===== config.mk =====
export PLATFORM = ihp-sg13g2
export DESIGN_NAME = ldst_mem_stage_flat
export DESIGN_NICKNAME = d
export VERILOG_FILES = /design/src/rtl/ldst_mem_stage_if.sv /design/src/rtl/ldst_mem_stage.sv /design/src/flat_wrapper.sv
export SDC_FILE = /design/constraint.sdc
export NUM_CORES = 1
export LEC_CHECK = 0
export BUFFER_PORTS_ARGS = -buffer_cell sg13g2_buf_2
export CAP_MARGIN = 10
export CELL_PAD_IN_SITES_DETAIL_PLACEMENT = 2
export CELL_PAD_IN_SITES_GLOBAL_PLACEMENT = 2
export CORE_MARGIN = 20
export CORE_UTILIZATION = 31
export CTS_BUF_LIST = sg13g2_buf_16
export CTS_CLUSTER_DIAMETER = 150
export DETAILED_ROUTE_END_ITERATION = 12
export HOLD_SLACK_MARGIN = 0.08
export PLACE_DENSITY = 0.84
export SLEW_MARGIN = 20
export SYNTH_ARGS = -nofsm -noshare
export SYNTH_HDL_FRONTEND = slang
export SYNTH_SLANG_ARGS = --single-unit

===== constraint.sdc =====
create_clock -name clk -period 0.95 [get_ports clk]
set_input_delay 0.1425 -clock clk [delete_from_list [all_inputs] [get_ports clk]]
set_output_delay 0.1425 -clock clk [all_outputs]
set_load 0.05 [all_outputs]

===== src/rtl/ldst_mem_stage_if.sv =====
// Request, memory-port and writeback signals of the load/store memory stage.
interface ldst_mem_stage_if #(
  parameter int unsigned IW = 32,
  parameter int unsigned RW = 5
) ();
  logic          i_req_valid;
  logic          o_req_ready;
  logic          i_req_load;
  logic [2:0]    i_req_funct3;
  logic [IW-1:0] i_req_addr;
  logic [IW-1:0] i_req_wrdata;
  logic [RW-1:0] i_req_rd;

  logic [IW-1:0] o_ldst_addr;
  logic          o_ldst_rd;
  logic          o_ldst_wr;
  logic [3:0]    o_ldst_byte_en;
  logic [IW-1:0] o_ldst_wrdata;
  logic [IW-1:0] i_ldst_rddata;
  logic          i_ldst_waitrequest;

  logic          o_wb_valid;
  logic [RW-1:0] o_wb_rd;
  logic [IW-1:0] o_wb_data;
  logic          o_fault;

  // The stage itself.
  modport slave (
    input  i_req_valid, i_req_load, i_req_funct3, i_req_addr, i_req_wrdata, i_req_rd,
    input  i_ldst_rddata, i_ldst_waitrequest,
    output o_req_ready, o_ldst_addr, o_ldst_rd, o_ldst_wr, o_ldst_byte_en, o_ldst_wrdata,
    output o_wb_valid, o_wb_rd, o_wb_data, o_fault
  );

  // Execute stage plus memory plus register file, seen as one environment.
  modport master (
    output i_req_valid, i_req_load, i_req_funct3, i_req_addr, i_req_wrdata, i_req_rd,
    output i_ldst_rddata, i_ldst_waitrequest,
    input  o_req_ready, o_ldst_addr, o_ldst_rd, o_ldst_wr, o_ldst_byte_en, o_ldst_wrdata,
    input  o_wb_valid, o_wb_rd, o_wb_data, o_fault
  );
endinterface


===== src/rtl/ldst_mem_stage.sv =====
// Load/store memory-access stage: issues one aligned access to the shared memory port and
// returns extended load data as a register-file writeback. One transaction in flight.
module ldst_mem_stage #(
  parameter int unsigned IW = 32,
  parameter int unsigned RW = 5
) (
  input  logic       clk,
  input  logic       reset,
  ldst_mem_stage_if.slave bus
);

  typedef enum logic [1:0] {StIdle, StIssue, StRdwait, StWb} state_e;

  state_e        state_q, state_d;
  logic          load_q, load_d;
  logic [2:0]    funct3_q, funct3_d;
  logic [1:0]    offs_q, offs_d;
  logic [RW-1:0] rd_q, rd_d;

  logic [IW-1:0] ldst_addr_q, ldst_addr_d;
  logic          ldst_rd_q, ldst_rd_d;
  logic          ldst_wr_q, ldst_wr_d;
  logic [3:0]    byte_en_q, byte_en_d;
  logic [IW-1:0] wrdata_q, wrdata_d;
  logic          wb_valid_q, wb_valid_d;
  logic [RW-1:0] wb_rd_q, wb_rd_d;
  logic [IW-1:0] wb_data_q, wb_data_d;
  logic          fault_q, fault_d;

  logic          req_fault;
  logic [3:0]    req_be;
  logic [IW-1:0] req_wd;
  logic [IW-1:0] ld_lane;
  logic [IW-1:0] ld_ext;

  // Decode the incoming request: legality, alignment, lane enables and replicated data.
  always_comb begin
    req_fault = 1'b0;
    req_be    = 4'b1111;
    req_wd    = bus.i_req_wrdata;
    unique case (bus.i_req_funct3[1:0])
      2'd0: begin
        req_be = 4'b0001 << bus.i_req_addr[1:0];
        req_wd = {4{bus.i_req_wrdata[7:0]}};
      end
      2'd1: begin
        req_be    = 4'b0011 << {bus.i_req_addr[1], 1'b0};
        req_wd    = {2{bus.i_req_wrdata[15:0]}};
        req_fault = bus.i_req_addr[0];
      end
      2'd2: begin
        req_fault = (bus.i_req_addr[1:0] != 2'b00);
      end
      default: begin
        req_fault = 1'b1;
      end
    endcase
    // Loads allow the unsigned byte/half variants only; stores have no funct3[2] encodings.
    if (bus.i_req_funct3[2] && (!bus.i_req_load || bus.i_req_funct3[1])) begin
      req_fault = 1'b1;
    end
  end

  // Select the addressed lane of the returned word and extend it.
  always_comb begin
    ld_lane = bus.i_ldst_rddata >> {offs_q, 3'b000};
    unique case (funct3_q)
      3'd0:    ld_ext = {{24{ld_lane[7]}}, ld_lane[7:0]};
      3'd1:    ld_ext = {{16{ld_lane[15]}}, ld_lane[15:0]};
      3'd4:    ld_ext = {24'd0, ld_lane[7:0]};
      3'd5:    ld_ext = {16'd0, ld_lane[15:0]};
      default: ld_ext = bus.i_ldst_rddata;
    endcase
  end

  // Next-state and registered-output logic of the transaction FSM.
  always_comb begin
    state_d     = state_q;
    load_d      = load_q;
    funct3_d    = funct3_q;
    offs_d      = offs_q;
    rd_d        = rd_q;
    ldst_addr_d = ldst_addr_q;
    ldst_rd_d   = ldst_rd_q;
    ldst_wr_d   = ldst_wr_q;
    byte_en_d   = byte_en_q;
    wrdata_d    = wrdata_q;
    wb_valid_d  = 1'b0;
    wb_rd_d     = wb_rd_q;
    wb_data_d   = wb_data_q;
    fault_d     = 1'b0;
    unique case (state_q)
      StIdle: begin
        if (bus.i_req_valid) begin
          load_d   = bus.i_req_load;
          funct3_d = bus.i_req_funct3;
          offs_d   = bus.i_req_addr[1:0];
          rd_d     = bus.i_req_rd;
          if (req_fault) begin
            fault_d = 1'b1;
          end else begin
            state_d     = StIssue;
            ldst_addr_d = {bus.i_req_addr[IW-1:2], 2'b00};
            ldst_rd_d   = bus.i_req_load;
            ldst_wr_d   = !bus.i_req_load;
            byte_en_d   = req_be;
            wrdata_d    = req_wd;
          end
        end
      end
      StIssue: begin
        if (!bus.i_ldst_waitrequest) begin
          ldst_rd_d = 1'b0;
          ldst_wr_d = 1'b0;
          state_d   = load_q ? StRdwait : StIdle;
        end
      end
      StRdwait: begin
        wb_valid_d = (rd_q != '0);
        wb_rd_d    = rd_q;
        wb_data_d  = ld_ext;
        state_d    = StWb;
      end
      StWb: begin
        state_d = StIdle;
      end
      default: begin
        state_d = StIdle;
      end
    endcase
  end

  // State and output registers with synchronous reset.
  always_ff @(posedge clk) begin
    if (reset) begin
      state_q     <= StIdle;
      load_q      <= 1'b0;
      funct3_q    <= 3'd0;
      offs_q      <= 2'd0;
      rd_q        <= '0;
      ldst_addr_q <= '0;
      ldst_rd_q   <= 1'b0;
      ldst_wr_q   <= 1'b0;
      byte_en_q   <= 4'd0;
      wrdata_q    <= '0;
      wb_valid_q  <= 1'b0;
      wb_rd_q     <= '0;
      wb_data_q   <= '0;
      fault_q     <= 1'b0;
    end else begin
      state_q     <= state_d;
      load_q      <= load_d;
      funct3_q    <= funct3_d;
      offs_q      <= offs_d;
      rd_q        <= rd_d;
      ldst_addr_q <= ldst_addr_d;
      ldst_rd_q   <= ldst_rd_d;
      ldst_wr_q   <= ldst_wr_d;
      byte_en_q   <= byte_en_d;
      wrdata_q    <= wrdata_d;
      wb_valid_q  <= wb_valid_d;
      wb_rd_q     <= wb_rd_d;
      wb_data_q   <= wb_data_d;
      fault_q     <= fault_d;
    end
  end

  assign bus.o_req_ready    = (state_q == StIdle) && !reset;
  assign bus.o_ldst_addr    = ldst_addr_q;
  assign bus.o_ldst_rd      = ldst_rd_q;
  assign bus.o_ldst_wr      = ldst_wr_q;
  assign bus.o_ldst_byte_en = byte_en_q;
  assign bus.o_ldst_wrdata  = wrdata_q;
  assign bus.o_wb_valid     = wb_valid_q;
  assign bus.o_wb_rd        = wb_rd_q;
  assign bus.o_wb_data      = wb_data_q;
  assign bus.o_fault        = fault_q;

endmodule


===== src/flat_wrapper.sv =====
// flat-port wrapper written by rule: the top's interface ports become plain ports
module ldst_mem_stage_flat 
#(
  parameter int unsigned IW = 32,
  parameter int unsigned RW = 5
)
  (clk, reset, bus_i_req_valid, bus_i_req_load, bus_i_req_funct3, bus_i_req_addr, bus_i_req_wrdata, bus_i_req_rd, bus_i_ldst_rddata, bus_i_ldst_waitrequest, bus_o_req_ready, bus_o_ldst_addr, bus_o_ldst_rd, bus_o_ldst_wr, bus_o_ldst_byte_en, bus_o_ldst_wrdata, bus_o_wb_valid, bus_o_wb_rd, bus_o_wb_data, bus_o_fault);
  ldst_mem_stage_if #(.IW(IW), .RW(RW)) bus_i ();
  input  logic clk;
  input  logic reset;
  input wire logic [$bits(bus_i.i_req_valid)-1:0] bus_i_req_valid;
  input wire logic [$bits(bus_i.i_req_load)-1:0] bus_i_req_load;
  input wire logic [$bits(bus_i.i_req_funct3)-1:0] bus_i_req_funct3;
  input wire logic [$bits(bus_i.i_req_addr)-1:0] bus_i_req_addr;
  input wire logic [$bits(bus_i.i_req_wrdata)-1:0] bus_i_req_wrdata;
  input wire logic [$bits(bus_i.i_req_rd)-1:0] bus_i_req_rd;
  input wire logic [$bits(bus_i.i_ldst_rddata)-1:0] bus_i_ldst_rddata;
  input wire logic [$bits(bus_i.i_ldst_waitrequest)-1:0] bus_i_ldst_waitrequest;
  output wire logic [$bits(bus_i.o_req_ready)-1:0] bus_o_req_ready;
  output wire logic [$bits(bus_i.o_ldst_addr)-1:0] bus_o_ldst_addr;
  output wire logic [$bits(bus_i.o_ldst_rd)-1:0] bus_o_ldst_rd;
  output wire logic [$bits(bus_i.o_ldst_wr)-1:0] bus_o_ldst_wr;
  output wire logic [$bits(bus_i.o_ldst_byte_en)-1:0] bus_o_ldst_byte_en;
  output wire logic [$bits(bus_i.o_ldst_wrdata)-1:0] bus_o_ldst_wrdata;
  output wire logic [$bits(bus_i.o_wb_valid)-1:0] bus_o_wb_valid;
  output wire logic [$bits(bus_i.o_wb_rd)-1:0] bus_o_wb_rd;
  output wire logic [$bits(bus_i.o_wb_data)-1:0] bus_o_wb_data;
  output wire logic [$bits(bus_i.o_fault)-1:0] bus_o_fault;
  assign bus_i.i_req_valid = bus_i_req_valid;
  assign bus_i.i_req_load = bus_i_req_load;
  assign bus_i.i_req_funct3 = bus_i_req_funct3;
  assign bus_i.i_req_addr = bus_i_req_addr;
  assign bus_i.i_req_wrdata = bus_i_req_wrdata;
  assign bus_i.i_req_rd = bus_i_req_rd;
  assign bus_i.i_ldst_rddata = bus_i_ldst_rddata;
  assign bus_i.i_ldst_waitrequest = bus_i_ldst_waitrequest;
  assign bus_o_req_ready = bus_i.o_req_ready;
  assign bus_o_ldst_addr = bus_i.o_ldst_addr;
  assign bus_o_ldst_rd = bus_i.o_ldst_rd;
  assign bus_o_ldst_wr = bus_i.o_ldst_wr;
  assign bus_o_ldst_byte_en = bus_i.o_ldst_byte_en;
  assign bus_o_ldst_wrdata = bus_i.o_ldst_wrdata;
  assign bus_o_wb_valid = bus_i.o_wb_valid;
  assign bus_o_wb_rd = bus_i.o_wb_rd;
  assign bus_o_wb_data = bus_i.o_wb_data;
  assign bus_o_fault = bus_i.o_fault;
  ldst_mem_stage #(.IW(IW), .RW(RW)) u_core (.clk(clk), .reset(reset), .bus(bus_i));
endmodule

==> results_dict.tcl, run 1 <==
set metrics [dict create \
    status "complete, but fails checks" \
    violations "fanout limit, setup timing" \
    critPathKind "reg -> reg" \
    crit_family "buffers and inverters" \
    placed_area_mm2 0.0161 \
    ys_types 29 \
    rr_endpoint "u_core.bus.o_wb_data[29]" \
    critical_path_arrival_ns 1.21 \
    yosysSeqAreaShare_pct 47.3 \
    crit_fanout 6 \
    grt_pass1_vias 7588 \
    end_kind "register" \
    cts_tree "done" \
    fmax_mhz 947 \
    die_w_um 240 \
    avgSynthCellArea_um2 16.4 \
    crit_buf_inv 2 \
    vias 6745 \
    area_delta_synth_final_pct 58.1 \
    drt_iter0_drc 304 \
    design_area_mm2 0.0196 \
    worst_pin_slew_ns 0.221 \
    max_stage_delay_ns 0.20 \
    clockBufferDepth 3 \
    rsz0062_at_grt "true" \
    timing.rr.start "u_core.offs_q[0]" \
    grt_pass1_wl_mm 60.0 \
    hold_depth 3 \
    power.internal_mw 15.6 \
    antenna_found_initial 0 \
    fillCellCount 2468 \
    clkSinkCount 120 \
    drcViolationCount 0 \
    crit_top_cell "o21ai_1" \
    synthesis.area_mm2 0.0124 \
    swShare_pct 19.1 \
    rrSetupSlack_ns -0.11 \
    clk_pin_slew_ns 0.02 \
    die_y_um 240 \
    drv_fanout 1 \
    yosys_warnings 1 \
    combPwrFrac_pct 10.6 \
    whs_ns 0.123 \
    num-nets-final 1368 \
    seq_power_share_pct 37.4 \
    cts_root_buf "buf_16" \
    nWellTaps 0 \
    hold_path_startpoint "bus_i_req_addr[6]" \
    h-tree-depth 5 \
    initial_core_util_pct 31.7 \
    fin_util_pct 50.1 \
    slowest_stage "dfrbpq_2" \
    grt_max_degree 17 \
    io_pins 219 \
    switchingPower_mw 3.67 \
    overflow 0 \
    maxCapViolCount 0 \
    cts_buffers 49 \
    first_pass_iters 4 \
    post-route-period-util_pct 111 \
    die_area_mm2 0.0577 \
    coreArea_mm2 0.0392 \
    drv_slew 0 \
    ir_drop_uv 17400 \
    holdPathEnd "u_core.bus.o_ldst_addr[6]" \
    period_minus_slack_ns 1.06 \
    drive_above_1_share_pct 30.4 \
    worstPathRequired_ns 1.10 \
    finalSetupViolCount 101 \
    num_rows 52 \
    via_per_inst 5.33 \
    path_cells "mux2_1 -> o21ai_1 -> buf_4 -> buf_8 -> nand2b_1 -> o21ai_1" \
    ant_nets 0 \
    r2r.worst_path.cells 6 \
    hpwl_mm 30.2 \
    startpoint_type "register" \
    p_per_area_mw_per_mm2 980 \
    final-hold-violation-count 0 \
    diodes 0 \
    fin_skew_ns 0.0127 \
    wl_mm 40.4 \
    hp-class "in -> reg" \
    worstSkewPairLatency_ns 0.29 \
    io_buffers 216 \
    leakage_nw 1370 \
    pwr-share-clk_pct 52.1 \
    ys_seq_elements 120 \
    synthCells 760 \
    gp_congestion 0.580 \
    slew_headroom_pct 91.2 \
    setup_ws_ns -0.106 \
    routedWlPerCell_um 31.9 \
    grt_usage_pct 9.20 \
]
[cell usage after synthesis]
cell type	number	area, um2
and2_1	18	163
nor2_1	19	138
or2_1	2	18.1
nand2_1	57	414
nand3_1	8	72.6
a22oi_1	1	10.8
buf_1	36	261
buf_16	3	136
nor3_1	5	45.4
nor2_2	1	10.9
or3_1	1	12.7
a21oi_1	72	653
o21ai_1	67	608
nand2b_1	60	544
buf_4	10	145
nand3b_1	15	191
dfrbpq_1	120	5880
buf_2	17	154
tiehi	1	7.26
a221oi_1	19	276
and3_1	1	12.7
tielo	1	7.26
nor2b_1	109	989
inv_1	32	174
inv_2	1	7.26
nor3_2	1	16.3
mux2_1	79	1430
nor4_1	2	21.8
a21o_1	2	25.4
[cells by family (layout without fill, tap and decap cells)]
group | Yosys count | after routing | share of synthesized area, %
mux | 79 | 79 | 11.5
compound gates | 161 | 161 | 12.7
buf+inv | 99 | 484 | 7.07
other cells | 2 | 122 | 0.117
simple gates | 299 | 299 | 21.3
flops | 120 | 120 | 47.3
[cell usage in the layout, fill, tap and decap left out, types with 17 or more instances in the layout]
| cell | Yosys | layout |
|---|---|---|
| a21oi_1 | 72 | 53 |
| mux2_1 | 79 | 79 |
| nand2_1 | 57 | 54 |
| nor2_1 | 19 | 18 |
| dfrbpq_1 | 120 | 114 |
| inv_1 | 32 | 39 |
| o21ai_1 | 67 | 67 |
| buf_16 | 3 | 64 |
| tiehi | 1 | 120 |
| buf_2 | 17 | 234 |
| a221oi_1 | 19 | 19 |
| buf_1 | 36 | 86 |
| buf_8 | 0 | 34 |
| a21oi_2 | 0 | 19 |
| and2_1 | 18 | 17 |
| nand2b_1 | 60 | 60 |
| nor2b_1 | 109 | 106 |
[layout make-up]
| type | count | area (um2) | area share, % |
|---|---|---|---|
| inverter | 33 | 191 | 0.970 |
| multi-input combinational | 539 | 5800 | 29.5 |
| sequential | 120 | 5890 | 30.0 |
| clock buffer | 49 | 2220 | 11.3 |
| clock inverter | 8 | 43.5 | 0.222 |
| timing repair buffer | 394 | 4620 | 23.5 |
| tie | 122 | 885 | 4.51 |
[layer usage]
layer / wire length (um) / global-route usage (%) / up-vias
Metal5: 0 / 0 / -
Metal4: 624 / 0 / 0
Metal3: 16600 / 13.5 / 88
Metal2: 23100 / 24.5 / 3129
Metal1: - / - / 3528
[worst min-delay path: cells and delay by family]
family | cells | cell delay (ns)
mux | 1 | 0.10
buf+inv | 1 | 0.06
simple gates | 1 | 0.06
[flip-flops by register name (all words and copies together), names as in the netlist]
signal	flops
u_core.load_q	1
u_core.bus.o_wb_rd	5
u_core.bus.o_ldst_wrdata	32
u_core.funct3_q	3
u_core.bus.o_fault	1
u_core.bus.o_ldst_addr	30
u_core.bus.o_wb_data	32
u_core.offs_q	2
u_core.bus.o_wb_valid	1
u_core.bus.o_ldst_rd	1
u_core.bus.o_ldst_wr	1
u_core.state_q	2
u_core.bus.o_ldst_byte_en	4
u_core.rd_q	5
[worst max-delay path by stage]
stage                                  from                      endpoint  slack (ns)  cells past startpoint
after floorplan           u_core.state_q[1]  u_core.bus.o_ldst_wrdata[10]      -0.004                      8
after global placement       bus_i_req_load    u_core.bus.o_ldst_addr[17]       -0.27                      7
after detailed placement     bus_i_req_load    u_core.bus.o_ldst_addr[22]       -0.26                      7
after CTS                  u_core.offs_q[0]      u_core.bus.o_wb_data[20]       -0.11                      6
after global routing       u_core.offs_q[0]      u_core.bus.o_wb_data[26]       -0.26                      6
final                      u_core.offs_q[0]      u_core.bus.o_wb_data[29]       -0.11                      6
[power by group through the flow]
stage                     clock network (mW)  logic (mW)  registers, mW
final                                   10.0        2.03           7.19
after global routing                    10.4        2.18           7.21
after global placement                     0        1.67           7.23
after floorplan                            0       0.816           7.45
after CTS                               10.1        1.96           7.19
after detailed placement                   0        1.71           7.23
[per-stage QoR]
step	worst slack, ns	setup TNS, ns	power [mW]	std cells
detailed placement	-0.262	-19.20	8.94	1179
floorplan	-0.00390	-0.0777	8.27	880
finish	-0.106	-6.35	19.2	1265
CTS	-0.106	-5.28	19.2	1263
global placement	-0.272	-18.14	8.89	1178
global route	-0.257	-14.38	19.8	1265
[timing repair]
| action | in CTS | in global routing |
|---|---|---|
| endpoints found under the setup margin | 111 | 115 |
| pin swaps | 18 | 15 |
| hold endpoints to repair | 13 | 0 |
| gates resized for setup | 90 | 26 |
| setup buffers | 14 | 7 |
| hold buffers | 13 | 0 |
| gates cloned | 0 | 0 |
Power figures use the tool's default switching activity.
==> run 2, diff against run 1 <==
--- a/config.mk
+++ b/config.mk
@@ -5,17 +5,17 @@
 export SDC_FILE = /design/constraint.sdc
 export NUM_CORES = 1
 export LEC_CHECK = 0
-export BUFFER_PORTS_ARGS = -buffer_cell sg13g2_buf_2
-export CAP_MARGIN = 10
+export CAP_MARGIN = 20
 export CELL_PAD_IN_SITES_DETAIL_PLACEMENT = 2
 export CELL_PAD_IN_SITES_GLOBAL_PLACEMENT = 2
 export CORE_MARGIN = 20
-export CORE_UTILIZATION = 31
+export CORE_UTILIZATION = 36
 export CTS_BUF_LIST = sg13g2_buf_16
 export CTS_CLUSTER_DIAMETER = 150
 export DETAILED_ROUTE_END_ITERATION = 12
+export DONT_BUFFER_PORTS = 1
 export HOLD_SLACK_MARGIN = 0.08
-export PLACE_DENSITY = 0.84
+export PLACE_DENSITY = 0.83
 export SLEW_MARGIN = 20
 export SYNTH_ARGS = -nofsm -noshare
 export SYNTH_HDL_FRONTEND = slang
==> results_dict.tcl, run 2 (synthesis results as in run 1) <==
set metrics [dict create \
    critPathKind "reg -> reg" \
    violations "fanout limit, setup timing" \
    grt_pass1_wl_mm 68.1 \
    whs_ns 0.0405 \
    setup_ws_ns -0.289 \
    io_pins 219 \
    fin_util_pct 58.4 \
    power.total_mw 19.5 \
    power.internal_mw 15.6 \
    hp-class "in -> reg" \
    h-tree-depth 5 \
    fin_cells 1213 \
    num-nets-final 1313 \
    drv_slew 0 \
    final_cell_mix "buf_1, tiehi, dfrbpq_1" \
    drcViolationCount 0 \
    cts_root_buf "buf_16" \
    rsz0062_at_grt "true" \
    worstPathRequired_ns 1.07 \
    fin_skew_ns 0.0110 \
    crit_fanout 7 \
    drt_iter0_drc 538 \
    gp_congestion 0.573 \
    design_area_mm2 0.0196 \
    end_kind "register" \
    mostFrequentLayoutCell "buf_1" \
    switchingPower_mw 3.87 \
    place_ws_ns -0.183 \
    num_rows 48 \
    ir_drop_uv 14700 \
    overflow 0 \
    status "complete, but fails checks" \
    nWellTaps 0 \
    area_delta_synth_final_pct 58.1 \
    combPwrFrac_pct 10.5 \
    cts_buffers 49 \
    antenna_found_initial 1 \
    io_buffers 0 \
    maxCapViolCount 0 \
    die_area_mm2 0.0510 \
    vias 7661 \
    drv_fanout 2 \
    die_y_um 226 \
    worst_pin_slew_ns 0.311 \
    initial_core_util_pct 37.0 \
    swShare_pct 19.8 \
    place_inst 1008 \
    clkSinkCount 120 \
    slew_headroom_pct 87.6 \
    cts_tree "done" \
    finalSetupTns_ns -16.87 \
    grt_usage_pct 12.2 \
    first_pass_iters 5 \
    die_w_um 226 \
    routedWlPerCell_um 43.3 \
    fmax_mhz 807 \
    hpwl_mm 26.9 \
    coreArea_mm2 0.0336 \
    grt_max_degree 137 \
    grt_pass1_vias 7659 \
    startpoint_type "register" \
    p_per_area_mw_per_mm2 992 \
    final-hold-violation-count 0 \
    clk_pin_slew_ns 0.02 \
    leakage_nw 1050 \
    via_per_inst 6.32 \
    period_minus_slack_ns 1.24 \
    placed_area_mm2 0.0145 \
    finalSetupViolCount 103 \
    seq_power_share_pct 36.9 \
    wl_mm 52.6 \
    post-route-period-util_pct 130 \
    pwr-share-clk_pct 52.5 \
    clockBufferDepth 3 \
    ant_nets 0 \
    worstSkewPairLatency_ns 0.29 \
    critical_path_arrival_ns 1.36 \
    drive_above_1_share_pct 14.5 \
]
[run 2: changes by cell type in the layout (fill, tap and decap cells not counted), moves of 3 or more]
cell	change
antennanp	+3
buf_2	-203
buf_1	+66
buf_4	-8
nand2_1	-3
dlygate4sd3_1	+87
nand2_2	+3
[run 2: layout make-up]
cell class,count,area (um2)
Timing Repair Buffer,339,4590
Fill cell,1929,14000
Multi-Input combinational cell,539,5820
Sequential cell,120,5890
Tie cell,122,885
Clock buffer,49,2220
Antenna cell,3,16.3
Inverter,33,185
Clock inverter,8,43.5
[run 2: path summary, 6_finish.rpt]
| kind | startpoint | end | slack, ns | depth (start not counted) |
|---|---|---|---|---|
| setup reg to reg | u_core.offs_q[0] | u_core.bus.o_wb_data[23] | -0.29 | 7 |
| setup / recovery | u_core.offs_q[0] | u_core.bus.o_wb_data[23] | -0.29 | 7 |
| hold reg to reg | u_core.bus.o_wb_rd[4] | u_core.bus.o_wb_rd[4] | 0.31 | 2 |
| hold / removal | reset | u_core.bus.o_ldst_addr[11] | 0.04 | 2 |
[run 2: routing by layer]
layer	routed length (um)	global-route usage, %	part of all wire, %
Metal4	3240	1.00	6.2
Metal3	18900	15.8	36
Metal2	30300	34.0	58
Metal5	120	0	0.23
[run 2: worst max-delay path, stage by stage, from the launching register on]
cell and delay (ns):
dfrbpq_2 0.22, buf_1 0.11, buf_8 0.09, o21ai_1 0.16, a221oi_1 0.11, buf_2 0.13, buf_8 0.10, o21ai_1 0.16
[run 2: power by group through the flow]
stage | clock network [mW] | registers (mW) | logic, mW
finish | 10.2 | 7.20 | 2.05
global route | 10.5 | 7.21 | 2.15
CTS | 10.1 | 7.18 | 1.79
detailed placement | 0 | 7.22 | 1.36
global placement | 0 | 7.21 | 1.32
floorplan | 0 | 7.45 | 0.816
[run 2: timing repair]
action,CTS,global route
endpoints found under the hold margin,85,14
hold buffers,96,6
pin swaps,21,17
setup endpoints to repair,94,128
resized for setup,54,81
setup buffers,18,30
cloned,0,0
==> run 3, diff against run 2 <==
--- a/config.mk
+++ b/config.mk
@@ -15,8 +15,8 @@
 export DETAILED_ROUTE_END_ITERATION = 12
 export DONT_BUFFER_PORTS = 1
 export HOLD_SLACK_MARGIN = 0.08
-export PLACE_DENSITY = 0.83
-export SLEW_MARGIN = 20
+export PLACE_DENSITY = 0.75
+export SLEW_MARGIN = 25
 export SYNTH_ARGS = -nofsm -noshare
 export SYNTH_HDL_FRONTEND = slang
 export SYNTH_SLANG_ARGS = --single-unit
==> results_dict.tcl, run 3 (synthesis results as in run 1) <==
set metrics [dict create \
    status "complete, but fails checks" \
    violations "fanout limit, setup timing" \
    cts_buffers 49 \
    ant_nets 0 \
    fmax_mhz 924 \
    cts_tree "done" \
    drt_iter0_drc 345 \
    h-tree-depth 5 \
    fin_skew_ns 0.00918 \
    die_y_um 226 \
    mostFrequentLayoutCell "buf_1" \
    hpwl_mm 27.1 \
    wl_mm 43.4 \
    worstSkewPairLatency_ns 0.29 \
    end_kind "register" \
    post-route-period-util_pct 114 \
    fillCellCount 1937 \
    slew_headroom_pct 88.6 \
    startpoint_type "register" \
    drv_slew 0 \
    vias 6941 \
    antenna_found_initial 0 \
    via_per_inst 5.85 \
    rsz0062_at_grt "true" \
    worstPathRequired_ns 1.09 \
    period_minus_slack_ns 1.08 \
    grt_max_degree 151 \
    final-hold-violation-count 0 \
    maxCapViolCount 0 \
    place_ws_ns -0.177 \
    clkSinkCount 120 \
    finalSetupTns_ns -5.49 \
    overflow 0 \
    p_per_area_mw_per_mm2 993 \
    grt_usage_pct 11.0 \
    nWellTaps 0 \
    finalSetupViolCount 99 \
    ir_drop_uv 33900 \
    drv_fanout 1 \
    cts_root_buf "buf_16" \
    die_area_mm2 0.0510 \
    routedWlPerCell_um 36.5 \
    critical_path_arrival_ns 1.22 \
    grt_pass1_wl_mm 62.3 \
    leakage_nw 1060 \
    critPathKind "reg -> reg" \
    io_buffers 0 \
    io_pins 219 \
    num_rows 48 \
    first_pass_iters 6 \
    drcViolationCount 0 \
    coreArea_mm2 0.0336 \
    final_cell_mix "buf_1, tiehi, dfrbpq_1" \
    gp_congestion 0.588 \
    grt_pass1_vias 7431 \
    worst_pin_slew_ns 0.285 \
    clk_pin_slew_ns 0.02 \
    num-nets-final 1290 \
    diodes 0 \
    hp-class "in -> reg" \
    clockBufferDepth 3 \
    die_w_um 226 \
    initial_core_util_pct 37.0 \
    area_delta_synth_final_pct 54.9 \
    crit_fanout 7 \
    setup_ws_ns -0.132 \
    drive_above_1_share_pct 11.9 \
]
run 3: worst paths after layout:
path / start / endpoint / slack (ns) / depth (start not counted)
worst max-delay path: u_core.offs_q[0] / u_core.bus.o_wb_data[13] / -0.13 / 6
worst min-delay path: reset / u_core.bus.o_wb_data[27] / 0.03 / 3
worst min register to register: u_core.bus.o_wb_rd[2] / u_core.bus.o_wb_rd[2] / 0.31 / 2
worst max register to register: u_core.offs_q[0] / u_core.bus.o_wb_data[13] / -0.13 / 6
run 3: final cells by class:
type / count / area [um2] / area share, %
clock buffer: 49 / 2220 / 11.5
multi-input combinational: 539 / 5750 / 29.9
sequential: 120 / 5890 / 30.6
tie: 122 / 885 / 4.60
clock inverter: 8 / 43.5 / 0.226
timing repair buffer: 316 / 4280 / 22.2
inverter: 33 / 185 / 0.961
run 3: layer usage:
layer	track usage, %	vias to the layer above	share of wire, %	routed length, um
Metal3	14.8	171	38	16400
Metal1	-	3371	-	-
Metal2	30.5	3399	59	25500
Metal5	0	-	0	0
Metal4	0.610	0	3.5	1530
run 3: worst max-delay path, stage by stage (launching register included):
cell and delay, ns:
dfrbpq_2 0.21, buf_1 0.09, buf_8 0.08, inv_1 0.05
and3_2 0.22, a221oi_1 0.11, a221oi_1 0.17
run 3: repair_timing:
item | CTS | global route
endpoints found under the hold margin | 93 | 0
hold buffers | 98 | 0
resized for setup | 58 | 33
endpoints found under the setup margin | 106 | 109
setup buffers | 10 | 9
pin swaps | 13 | 12
run 3: report_power, final:
part	internal (mW)	switching (mW)	total, mW
logic	0.976	0.917	1.89
registers	7.11	0.0874	7.19
clock network	7.48	2.55	10.0
total	15.6	3.55	19.1
run 3: metrics by stage:
stage	cells	hold slack [ns]	total power, mW	util [%]	area (um2)
after CTS	1176	0.0813	19.0	56.3	18900
after detailed placement	1012	0.260	8.57	43.1	14500
after global placement	1012	0.257	8.53	43.1	14500
final	1187	0.0348	19.1	57.3	19300
after global routing	1187	0.0757	19.6	57.3	19300
after floorplan	880	0.246	8.27	-	13400
